**src/rtl/cascade_logic_chain.sv**
```systemverilog
// cascade_logic_chain: debounced switches feeding chained registered 4-input truth-table stages, one LED per stage plus settled flag
module cascade_logic_chain #(
  parameter int STAGES = 2,
  parameter logic [STAGES*16-1:0] TRUTH = {16'hFFFE, 16'h8000},
  parameter int DEBOUNCE = 4,
  localparam int SW_W = 3*STAGES+1
) (
  input  logic              clk,
  input  logic              reset,
  input  logic [SW_W-1:0]   sw,
  output logic [STAGES-1:0] led,
  output logic              settled
);
  localparam int CW = $clog2(DEBOUNCE)+1;
  localparam int SCW = $clog2(STAGES+1);
  logic [SW_W-1:0] s1, s2, db, db_nx;
  logic [CW-1:0] cnt [SW_W];
  logic [CW-1:0] cnt_nx [SW_W];
  logic [SCW-1:0] scnt;
  logic [STAGES:0] a_in;
  logic [3:0] sel [STAGES];
  logic chg;
  always_comb begin
    db_nx = db;
    cnt_nx = cnt;
    for (int k = 0; k < SW_W; k++) begin
      cnt_nx[k] = (s2[k] == db[k] || cnt[k] == CW'(DEBOUNCE-1)) ? '0 : cnt[k] + 1'b1;
      db_nx[k] = (s2[k] != db[k] && cnt[k] == CW'(DEBOUNCE-1)) ? s2[k] : db[k];
    end
  end
  assign chg = db_nx != db;
  assign a_in = {led, db[0]};
  always_comb begin
    for (int i = 0; i < STAGES; i++) sel[i] = {db[3*i+1 +: 3], a_in[i]};
  end
  always_ff @(posedge clk) begin
    if (reset) begin
      s1 <= '0;
      s2 <= '0;
      db <= '0;
      for (int k = 0; k < SW_W; k++) cnt[k] <= '0;
      led <= '0;
      scnt <= SCW'(STAGES);
      settled <= 1'b0;
    end else begin
      s1 <= sw;
      s2 <= s1;
      db <= db_nx;
      cnt <= cnt_nx;
      for (int i = 0; i < STAGES; i++) led[i] <= TRUTH[16*i + int'(sel[i])];
      scnt <= chg ? SCW'(STAGES) : (scnt != '0 ? scnt - 1'b1 : scnt);
      settled <= !chg && scnt == '0;
    end
  end
endmodule

```
**config.mk**
```make
export PLATFORM = asap7
export DESIGN_NAME = cascade_logic_chain
export DESIGN_NICKNAME = d
export VERILOG_FILES = /design/src/rtl/cascade_logic_chain.sv
export SDC_FILE = /design/constraint.sdc
export NUM_CORES = 1
export LEC_CHECK = 0
export CORE_ASPECT_RATIO = 0.6
export CORE_UTILIZATION = 46
export CORNER = TC
export CTS_BUF_LIST = BUFx4_ASAP7_75t_R BUFx8_ASAP7_75t_R
export CTS_CLUSTER_DIAMETER = 30
export CTS_CLUSTER_SIZE = 30
export DETAILED_ROUTE_END_ITERATION = 8
export DONT_BUFFER_PORTS = 1
export GPL_TIMING_DRIVEN = 0
export HOLD_SLACK_MARGIN = 15.0
export PLACE_DENSITY_LB_ADDON = 0.15
export SYNTH_ARGS = -nofsm -noshare
export SYNTH_HDL_FRONTEND = slang
export SYNTH_SLANG_ARGS = --single-unit
```
**constraint.sdc**
```tcl
# times in ps, capacitances in fF
create_clock -name clk -period 230 [get_ports clk]
set_input_delay 23 -clock clk [delete_from_list [all_inputs] [get_ports clk]]
set_output_delay 23 -clock clk [all_outputs]
set_load 10 [all_outputs]
```
### Yosys cells after proc, flatten, opt, wreduce, memory -nomap -nowiden

Memories as Yosys holds them, arrays and structs flattened. A register that Yosys moved wholly into a read port is not among the register bits.
Index checks and enable logic that the tools add are counted.

* multiply operators: 0
* divide/modulo/power cells: 0
* shifts and indexed selects: 0
* $lt $le $gt $ge: 0
* reduce and logical (&&, ||, !) cells: 26
* bitwise gates (word level): 0
* mux-type cells: 7
* equal/unequal tests: 22
* add/subtract/negate cells: 9

Operators by type and width (count)
* $add A3 B1 Y3 const B: 7
* $eq A3 B2 Y1 const B: 7
* $reduce_or A2 Y1: 8
* $logic_and A1 B1 Y1: 8
* $eq A1 B1 Y1: 7
* $logic_or A1 B1 Y1: 7
* $mux W1: 7
* $ne A1 B1 Y1: 7
* $ne A7 B7 Y1: 1
* $add A5 B4 Y6 const A: 1
* $logic_not A2 Y1: 1
* $reduce_bool A2 Y1: 1
* $sub A2 B1 Y2 const B: 1
* $logic_not A1 Y1: 1

* logic and storage cells: 78
* bits in read-only memories: 48
* register bits: 45
* bits in latches: 0
* memory bits (writable): 0
* output and inout bits: 3
* input port bits: 9
* memories: 2

Memory list
* (name not given): depth 32, bits a word 1, read ports 1, clocked after Yosys merged registers in 1, write ports 0, line 50 `for (int i = 0; i < STAGES; i++) led[i] <= TRUTH[16*i + int'(sel[i])];`
* (name not given): depth 16, bits a word 1, read ports 1, clocked after Yosys merged registers in 1, write ports 0, line 50

### Depth between registers and ports, before layout

Gate-level depths: netlist (run 1).

* word-level depth: 6
* gate-level depth with buffers: 5
* gate-level depth less buffers: 4

### Least setup slack after synthesis (run 1)

OpenSTA, ideal clock, no wires.

* path kind: reg-to-reg
* from: register db[1]
* to: register scnt[0]
* arrival time: 199.5 ps
* period minus slack after synthesis: 220.0 ps
* path buffers: 0
* setup time: 20.5 ps
* required time: 209.5 ps
* stages on the path, launching flop included: 5
* setup slack: 10.0 ps
* path through: DFFHQNx1 XOR2x2 AO33x2 AOI221x1 AND4x2

* word-level cells in the longest chain between the ends: 5

RTL lines
* from (decl): line 16 `logic [SW_W-1:0] s1, s2, db, db_nx;`
* from (signal assigned): line 48 `db <= db_nx;`
* $ne A1 B1 Y1: line 28 `db_nx[k] = (s2[k] != db[k] && cnt[k] == CW'(DEBOUNCE-1)) ? s2[k] : db[k];`
* $logic_and A1 B1 Y1: line 28
* $mux W1: line 28
* $ne A7 B7 Y1 (*): line 31 `assign chg = db_nx != db;`
* $reduce_or A2 Y1 (no source line) (*)
* to (signal assigned): line 43 `scnt <= SCW'(STAGES);`
* to (signal assigned): line 51 `scnt <= chg ? SCW'(STAGES) : (scnt != '0 ? scnt - 1'b1 : scnt);`
* to (decl): line 19 `logic [SCW-1:0] scnt;`

Mark *: on every way between the ends. The rest lies on a longest branch, timed or not.
A chain may end at the register's enable or synchronous reset.

### Worst setup path after layout (run 1)

Ends and elaborated chain as after synthesis.

==> results of run 1 <==
==> worst max-delay path by stage <==
stage,from,endpoint,slack (ps),cells after the start
floorplan,db[1]$_SDFF_PP0_,scnt[0]$_SDFFE_PP0P_,10,4
CTS,db[1]$_SDFF_PP0_,scnt[0]$_SDFFE_PP0P_,0.3,4
detailed placement,db[1]$_SDFF_PP0_,scnt[0]$_SDFFE_PP0P_,-2,4
global route,db[1]$_SDFF_PP0_,scnt[0]$_SDFFE_PP0P_,1,4
global placement,db[1]$_SDFF_PP0_,settled$_SDFF_PP0_,0.5,4
finish,db[1]$_SDFF_PP0_,scnt[0]$_SDFFE_PP0P_,5,4
==> logic make-up after synthesis <==
kind of cell              count (synthesis)
and+or+nand+nor                          64
xor gates and xnor gates                 14
AOI/OAI and AO/OA                        17
DFF                                      47
buffers and inverters                    22
==> registers in the layout (all words and copies together), names as in the netlist <==
register / count
cnt: 21
led: 2
settled: 1
scnt: 2
s2: 7
db: 7
s1: 7
==> layer usage <==
layer / share of wire / track usage / routed length [microns]
M3: 0.46 / 0.0988 / 156
M5: 0.029 / 0.0181 / 10
M7: 0 / 0 / 0
M4: 0.065 / 0.0251 / 22
M2: 0.44 / 0.114 / 151
M6: 0 / 0 / 0
==> timing repair <==
| item | 4_1_cts | 5_1_grt |
|---|---|---|
| endpoints found under the hold margin | 17 | 1 |
| setup endpoints to repair | 0 | 2 |
| setup buffers | 0 | 1 |
| hold buffers | 25 | 1 |
==> layout make-up <==
type | count | area [sq um] | share of cell area
Inverter | 18 | 0.787 | 0.0273
Clock inverter | 1 | 0.0583 | 0.00202
Multi-Input combinational cell | 95 | 10.1 | 0.351
Tap cell | 40 | 1.17 | 0.0404
Sequential cell | 47 | 13.7 | 0.475
Buffer | 4 | 0.292 | 0.0101
Timing Repair Buffer | 27 | 1.98 | 0.0688
Clock buffer | 7 | 0.714 | 0.0248
==> worst max-delay path, stage by stage (launching register included) <==
cell and delay, ps:
DFFHQNx1 65, XOR2x2 39, AO33x2 45, AOI221x1 25, AND4x2 40
==> stage by stage <==
step / setup TNS, ps / util / worst slack (ps) / instances
4_1_cts: 0 / 0.562 / 0.325 / 237
5_1_grt: 0 / 0.565 / 1.34 / 239
3_5_place_dp: -3.33 / 0.511 / -1.73 / 204
6_report: 0 / 0.565 / 5.34 / 239
2_1_floorplan: 0 / - / 9.96 / 164
3_3_place_gp: 0 / 0.511 / 0.467 / 204
==> synth_stat cells <==
master	n	share of area
DFFHQNx1	47	0.55
INVx1	18	0.032
NOR2x1	17	0.060
AND3x1	15	0.053
AND2x2	13	0.046
XOR2x2	11	0.071
OR2x2	5	0.018
AOI21x1	4	0.019
BUFx2	4	0.012
OA211x2	4	0.019
AND4x1	3	0.012
NAND2x1	3	0.011
OA21x2	3	0.012
OR3x1	3	0.011
XNOR2x2	3	0.019
AND4x2	2	0.0094
OAI21x1	2	0.0094
AO21x1	1	0.0035
AO33x2	1	0.0059
AOI221x1	1	0.0082
NAND3x1	1	0.0064
OA33x2	1	0.0059
OR4x1	1	0.0041
OR5x2	1	0.0053
==> report_power, final <==
part           switching (mW)  leakage (nW)  total (mW)  internal, mW
sequential            0.00358          10.4       0.249         0.245
combinational          0.0116          13.5      0.0266        0.0149
clock                  0.0717         0.887       0.128        0.0559
==> layout by cell type (no fill, tap or decap) <==
cell type and n:
DFFHQNx1 47, BUFx2 30, INVx1 18, NOR2x1 17
AND3x1 15, AND2x2 13, XOR2x2 11, BUFx4 7
OR2x2 5, AOI21x1 4, OA211x2 4, AND4x1 3
OR3x1 3, NAND2x1 3, OA21x2 3, XNOR2x2 3
OAI21x1 2, AND4x2 2, AO33x2 1, AOI221x1 1
OA33x2 1, NAND3x1 1, OR4x1 1, AO21x1 1
OR5x2 1, INVx2 1, BUFx3 1
==> results.ini, run 1 <==
[synth]
yosys.area_share.simple = 0.234
synth_cells = 164
synthXorXnorAreaFrac = 0.0901
synth_compound_gate_area_share = 0.0825
synthAdderAreaFrac = 0
synthesis.nets = 173
synth.distinct_cells = 24
syn_area_sq_um = 24.9
synth_warnings = 1
ys_seq_area_frac = 0.550
synth_comb_area_leader = simple AND/OR/NAND/NOR gates
ys_ff_latch = 47
syn_avg_cell_area_sq_um = 0.152

[placement]
gp_congestion = 0.521
port_buffers = 0
place_area_sq_um = 26.1
hpwl_microns = 237

[worst_setup_path]
crit_type = flop to flop
r2r-end = scnt[0]$_SDFFE_PP0P_
rr_worst_depth = 4
crit_arrival_ps = 269
rrSetupSlack_ps = 5
startpoint_type = flop
timing.rr.start = db[1]$_SDFF_PP0_
worst_setup_path_end_kind = flop
worst_ep_required_time_ps = 274
worstPathMaxFanout = 4

[floorplan]
start_util = 0.488
die_area_sq_um = 88.6
die_w_microns = 11.5
num_io_pins = 12
fp.coreArea_sq_um = 51.0
row_count = 20
die_y_microns = 7.70

[routing]
wirelength_microns = 341
drc = 0
wl_per_cell_microns = 1.43
drt_iter0_drc = 54
num_vias = 1397
first_pass_iters = 4
drt.antenna.violating_nets = 0
via_per_inst = 5.85

[power]
peakVddDrop_uv = 4220
power_density_nw_per_um2 = 14000
leakage_nw = 24.8
power_uw = 403

[finish]
final_cell_area_sq_um = 28.8
final_nets = 207
nFillCells = 252
drive_gt1_frac = 0.417
antenna_cells = 0
syn_to_final_growth_pct = 15.7

[timing]
grt_setup_unrepaired = false
finClkSkew_ps = 3.31
drv_slew = 0
tightest_slew_ps = 96.4
finalSetupViolCount = 0
maxSlewHeadroom = 0.699
timing.fmax_mhz = 4450
hold_ws_ps = 16.5
fin_crit_ps = 225
fin_crit_sh = 0.977
hold_viol_final = 0

[cts]
cts-buffers-inserted = 5
ctsResizeCount = 0
cts_tree = built
clockRootBuffer = BUFx4
cts_max_path_buffers = 2
cts.clk_slew.worst_paths_ps = 25
cts.sinks = 47
clk_latency_ps = 57
htree_levels = 2

[global_route]
gr-total-overflow = 0
grtUsageTotal = 0.0521
grt_max_degree = 14
grt_pass1_vias = 1368
grt_pass1_wl_microns = 581

[worst_hold_path]
whs_path_depth = 4
hold_end = s1[1]$_SDFF_PP0_
hp-class = input port to flop
hold_start = sw[1]

[outcome]
status = finished, final reports clean

[flow_run]
drv_cap = 0

Power figures use the tool's default switching activity.
==> run 2: changes to the inputs <==
==> constraint.sdc (replaced) <==
# times in ps, capacitances in fF
create_clock -name clk -period 230 [get_ports clk]
set_input_delay 46 -clock clk [delete_from_list [all_inputs] [get_ports clk]]
set_output_delay 46 -clock clk [all_outputs]
set_load 10 [all_outputs]
==> run 2 against run 1 <==
  * Clock skew increased by 0.36 ps
  * Routed wire length decreased by 4.4%
  * Clock power about the same
  * Critical path depth unchanged
  * Hold slack improved by 5.5 ps
  * Critical path type unchanged
  * Sequential share of layout area increased by 1.4 points
  * Worst setup slack got worse by 0.36 ps
  * First-iteration DRC count decreased by 11%
==> results.ini, run 2 (synthesis gave the netlist of run 1 again) <==
[worst_hold_path]
hp-class = input port to flop

[placement]
port_buffers = 0
gp_congestion = 0.521
dp_cells = 204
hpwl_microns = 237
pre_cts_slack_ps = -1.73

[power]
leakage_nw = 24.1
pwr-share-clk = 0.319
peakVddDrop_uv = 4220
p_comb_frac = 0.058
p_int_uw = 314
swShare = 0.215
p_sw_uw = 85.8
seqPwrFrac = 0.623
power_density_nw_per_um2 = 14200

[flow_run]
drv_cap = 0

[global_route]
grt_max_degree = 14
grt_pass1_wl_microns = 562
grtUsageTotal = 0.0504
grt_pass1_vias = 1322
gr-total-overflow = 0

[worst_setup_path]
worst_setup_path_end_kind = flop
worst_ep_required_time_ps = 275
path_cells = XOR2x2 > AO33x2 > AOI221x1 > AND4x2
crit_arrival_ps = 270
rrSetupSlack_ps = 5
worstPathMaxFanout = 4
worst_path_largest_cell_delay_ps = 65
crit_slowest_cell = DFFHQNx1
worst-path-buf-inv = 0
critical_path.top_delay_family = compound AO/OA/AOI/OAI gates
crit_type = flop to flop
startpoint_type = flop

[timing]
finalSetupViolCount = 0
hold_ws_ps = 21.9
grt_setup_unrepaired = false
hold_viol_final = 0
fin_crit_ps = 225
timing.fmax_mhz = 4440
maxSlewHeadroom = 0.698
drv_slew = 0
tightest_slew_ps = 96.6
fin_crit_sh = 0.978
finClkSkew_ps = 3.67
worst_slack_ps = 4.98

[floorplan]
die_area_sq_um = 88.6
row_count = 20
die_y_microns = 7.70
fp.coreArea_sq_um = 51.0
start_util = 0.488
num_io_pins = 12
die_w_microns = 11.5

[finish]
final_common_cell = DFFHQNx1
final_nets = 196
drive_gt1_frac = 0.383
regMostFlops = cnt
stdcell_count = 228
most-common-layout-cells = DFFHQNx1 (47), BUFx2 (19), INVx1 (18)
antenna_cells = 0
syn_to_final_growth_pct = 12.5
largest_reg_flops = 21

[routing]
drt.antenna.violating_nets = 0
drt_iter0_drc = 48
num_vias = 1346
wirelength_microns = 326
drc = 0
wl_per_cell_microns = 1.43
via_per_inst = 5.90
first_pass_iters = 3

[cts]
cts.sinks = 47
ctsResizeCount = 0
cts-buffers-inserted = 5
htree_levels = 2
clk_latency_ps = 57
cts.clk_slew.worst_paths_ps = 25
cts_max_path_buffers = 2
cts_tree = built
clockRootBuffer = BUFx4

[outcome]
status = finished, final reports clean

run 2: layout make-up:
| cell class | count | area (sq um) |
|---|---|---|
| Clock buffer | 7 | 0.714 |
| Clock inverter | 1 | 0.0583 |
| Inverter | 18 | 0.787 |
| Timing Repair Buffer | 16 | 1.18 |
| Multi-Input combinational cell | 95 | 10.1 |
| Tap cell | 40 | 1.17 |
| Fill cell | 247 | 23.0 |
| Sequential cell | 47 | 13.7 |
| Buffer | 4 | 0.292 |
run 2: through the flow:
stage / area [sq um] / power, mW / TNS, ps / utilization
6_report: 28.0 / 0.399 / 0 / 0.549
5_1_grt: 28.0 / 0.409 / 0 / 0.549
4_1_cts: 27.9 / 0.402 / 0 / 0.548
3_5_place_dp: 26.1 / 0.278 / -3.33 / 0.511
3_3_place_gp: 26.1 / 0.277 / 0 / 0.511
2_1_floorplan: 24.9 / 0.276 / 0 / -
run 2: worst paths after layout:
path	startpoint	endpoint	depth (start not counted)
max reg2reg	db[1]$_SDFF_PP0_	scnt[0]$_SDFFE_PP0P_	4
min	sw[1]	s1[1]$_SDFF_PP0_	3
min reg2reg	s1[3]$_SDFF_PP0_	s2[3]$_SDFF_PP0_	1
max	db[1]$_SDFF_PP0_	scnt[0]$_SDFFE_PP0P_	4
run 2: layer usage:
metal / wire length, microns / global-route usage / vias up
M6: 0 / 0 / 0
M7: 0 / 0 / -
M5: 8 / 0.0171 / 0
M4: 23 / 0.0251 / 11
M2: 148 / 0.114 / 707
M1: - / - / 578
M3: 145 / 0.0922 / 50
run 2: power by group through the flow:
stage / logic (mW) / registers [mW] / clock network (mW)
6_report: 0.0233 / 0.249 / 0.127
5_1_grt: 0.0246 / 0.249 / 0.136
4_1_cts: 0.0234 / 0.249 / 0.130
3_5_place_dp: 0.0191 / 0.259 / 0
3_3_place_gp: 0.0187 / 0.259 / 0
2_1_floorplan: 0.0173 / 0.258 / 0
run 2: what timing repair did:
action,CTS,global route
setup buffers,0,1
hold endpoints to repair,8,0
hold buffers,15,0
endpoints found under the setup margin,0,2
run 2: worst min-delay path: stages:
cell    delay (ps)
BUFx2           15
AND2x2          17
BUFx2           17
==> run 3: changes to the inputs <==
--- a/config.mk
+++ b/config.mk
@@ -16,6 +16,7 @@
 export GPL_TIMING_DRIVEN = 0
 export HOLD_SLACK_MARGIN = 15.0
 export PLACE_DENSITY_LB_ADDON = 0.15
+export RECOVER_POWER = 100
 export SYNTH_ARGS = -nofsm -noshare
 export SYNTH_HDL_FRONTEND = slang
 export SYNTH_SLANG_ARGS = --single-unit
==> constraint.sdc (replaced) <==
# times in ps, capacitances in fF
create_clock -name clk -period 195 [get_ports clk]
set_input_delay 39 -clock clk [delete_from_list [all_inputs] [get_ports clk]]
set_output_delay 39 -clock clk [all_outputs]
set_load 10 [all_outputs]
==> run 3 against run 2 <==
  * The flow now finishes with violations (negative setup slack)
  * Sequential share of layout area fell by 2.5 points
  * Routed wire length is 8.3% higher
  * Combinational power up 34%
  * Critical path depth unchanged
  * Flip-flop and latch count unchanged
  * Critical endpoint unchanged
  * Largest cell class unchanged
==> results.ini, run 3 (synthesis gave the netlist of run 1 again) <==
[outcome]
status = complete, but fails checks
violations = negative setup slack

[worst_setup_path]
rr_worst_depth = 4
path_cells = NOR2x1 > AO33x2 > AOI221x1 > AND4x2
crit_arrival_ps = 254
cp.depth = 4
critical_path.top_delay_family = compound AO/OA/AOI/OAI gates
worst_setup_path_end_kind = flop
timing.rr.start = cnt[16]$_SDFF_PP0_
rrSetupSlack_ps = -15
worstPathMaxFanout = 4
crit_type = flop to flop
worst_path_largest_cell_delay_ps = 62
startpoint_type = flop
worst-path-buf-inv = 0
r2r-end = scnt[0]$_SDFFE_PP0P_
crit_slowest_cell = DFFHQNx1
worst_ep_required_time_ps = 239

[global_route]
grtUsagem2 = 0.115
globalRoutem4Util = 0.0247
grt_pass1_wl_microns = 585
grtUsageTotal = 0.0521
m3_usage = 0.0995
grt-busiest-layer = M2
grt_pass1_vias = 1381
grt_max_degree = 14
gr-total-overflow = 0

[timing]
fin_crit_sh = 1.08
finalSetupViolCount = 3
timing.fmax_mhz = 4770
grt_setup_unrepaired = true
finalSetupTns_ps = -36.8
hold_viol_final = 0
worst_slack_ps = -14.7
maxSlewHeadroom = 0.797
finClkSkew_ps = 4.13
fin_crit_ps = 210
drv_slew = 0
hold_ws_ps = 21.3
tightest_slew_ps = 64.8

[finish]
final_cell_area_sq_um = 29.5
regMostFlops = cnt
final_nets = 212
syn_to_final_growth_pct = 18.5
most-common-layout-cells = DFFHQNx1 (47), BUFx2 (29), NOR2x1 (17)
antenna_cells = 0
largest_reg_flops = 21
fin_util = 0.579
drive_gt1_frac = 0.446
nFillCells = 230
final_common_cell = DFFHQNx1

[routing]
via_per_inst = 5.84
drt_iter0_drc = 49
wirelength_microns = 353
num_vias = 1424
drt.antenna.violating_nets = 0
wl_m3_microns = 163
wl_m2_microns = 154
first_pass_iters = 3
wl_m4_microns = 27
wl_per_cell_microns = 1.45
drc = 0

[placement]
place_area_sq_um = 26.1
port_buffers = 0
hpwl_microns = 244
gp_congestion = 0.519

[worst_hold_path]
hold_start = reset
hp-class = input port to flop
hold_end = led[1]$_SDFF_PP0_
whs_path_depth = 3

[power]
seqPwrFrac = 0.588
pwr-share-clk = 0.350
power_uw = 499
p_comb_frac = 0.063
peakVddDrop_uv = 5860
leakage_nw = 26.5
swShare = 0.206
power_density_nw_per_um2 = 16900
p_int_uw = 396
p_sw_uw = 103

[floorplan]
num_io_pins = 12
die_w_microns = 11.5
fp.coreArea_sq_um = 51.0
die_y_microns = 7.70
die_area_sq_um = 88.6
row_count = 20
start_util = 0.488

[cts]
cts.sinks = 47
cts-buffers-inserted = 5
clockRootBuffer = BUFx4
cts_max_path_buffers = 2
htree_levels = 2
cts.clk_slew.worst_paths_ps = 26
clk_latency_ps = 57
cts_tree = built

[flow_run]
drv_cap = 0

-- run 3: cell count changes in the layout (fill, tap and decap cells not counted), sizes merged --
cell / previous run / this run
INV: 19 / 18
BUF: 27 / 44
-- run 3: stage by stage --
step	setup WS (ps)	std cells
finish	-14.7	244
CTS	-16.8	237
global placement	-29.6	204
detailed placement	-32.1	204
floorplan	-20.5	164
global route	-19.7	244
-- run 3: repair_timing --
item,4_1_cts,5_1_grt
pin swaps,1,3
setup buffers,5,5
hold endpoints to repair,8,2
setup endpoints to repair,6,3
resized for setup,3,0
hold buffers,20,2
-- run 3: worst min-delay path: stages --
cell and delay, ps:
BUFx2 13, BUFx2 27, NOR2x1 16
-- run 3: layout make-up --
cell class / count / area [sq um] / share of cell area
Sequential cell: 47 / 13.7 / 0.464
Multi-Input combinational cell: 95 / 10.1 / 0.343
Timing Repair Buffer: 32 / 2.43 / 0.0825
Tap cell: 40 / 1.17 / 0.0395
Clock buffer: 8 / 0.962 / 0.0326
Inverter: 18 / 0.831 / 0.0281
Buffer: 4 / 0.292 / 0.00988
-- run 3: how the worst max path moves through the flow --
stage	from	end	slack, ps
floorplan	db[1]$_SDFF_PP0_	scnt[0]$_SDFFE_PP0P_	-21
global placement	db[1]$_SDFF_PP0_	settled$_SDFF_PP0_	-30
detailed placement	db[1]$_SDFF_PP0_	scnt[0]$_SDFFE_PP0P_	-32
CTS	db[6]$_SDFF_PP0_	scnt[0]$_SDFFE_PP0P_	-17
global route	cnt[16]$_SDFF_PP0_	scnt[0]$_SDFFE_PP0P_	-20
finish	cnt[16]$_SDFF_PP0_	scnt[0]$_SDFFE_PP0P_	-15
-- run 3: power by group through the flow --
| stage | Sequential (mW) | Combinational [mW] | Clock [mW] |
|---|---|---|---|
| 4_1_cts | 0.293 | 0.0301 | 0.178 |
| 6_report | 0.293 | 0.0312 | 0.174 |
| 5_1_grt | 0.294 | 0.0325 | 0.187 |
| 3_3_place_gp | 0.305 | 0.0221 | 0 |
| 2_1_floorplan | 0.305 | 0.0204 | 0 |
| 3_5_place_dp | 0.305 | 0.0224 | 0 |
-- run 3: routing by layer --
layer	vias to the layer above	share of wire
M1	610	-
M2	742	0.44
M3	61	0.46
M4	11	0.076
M5	0	0.020
M6	0	0
M7	-	0
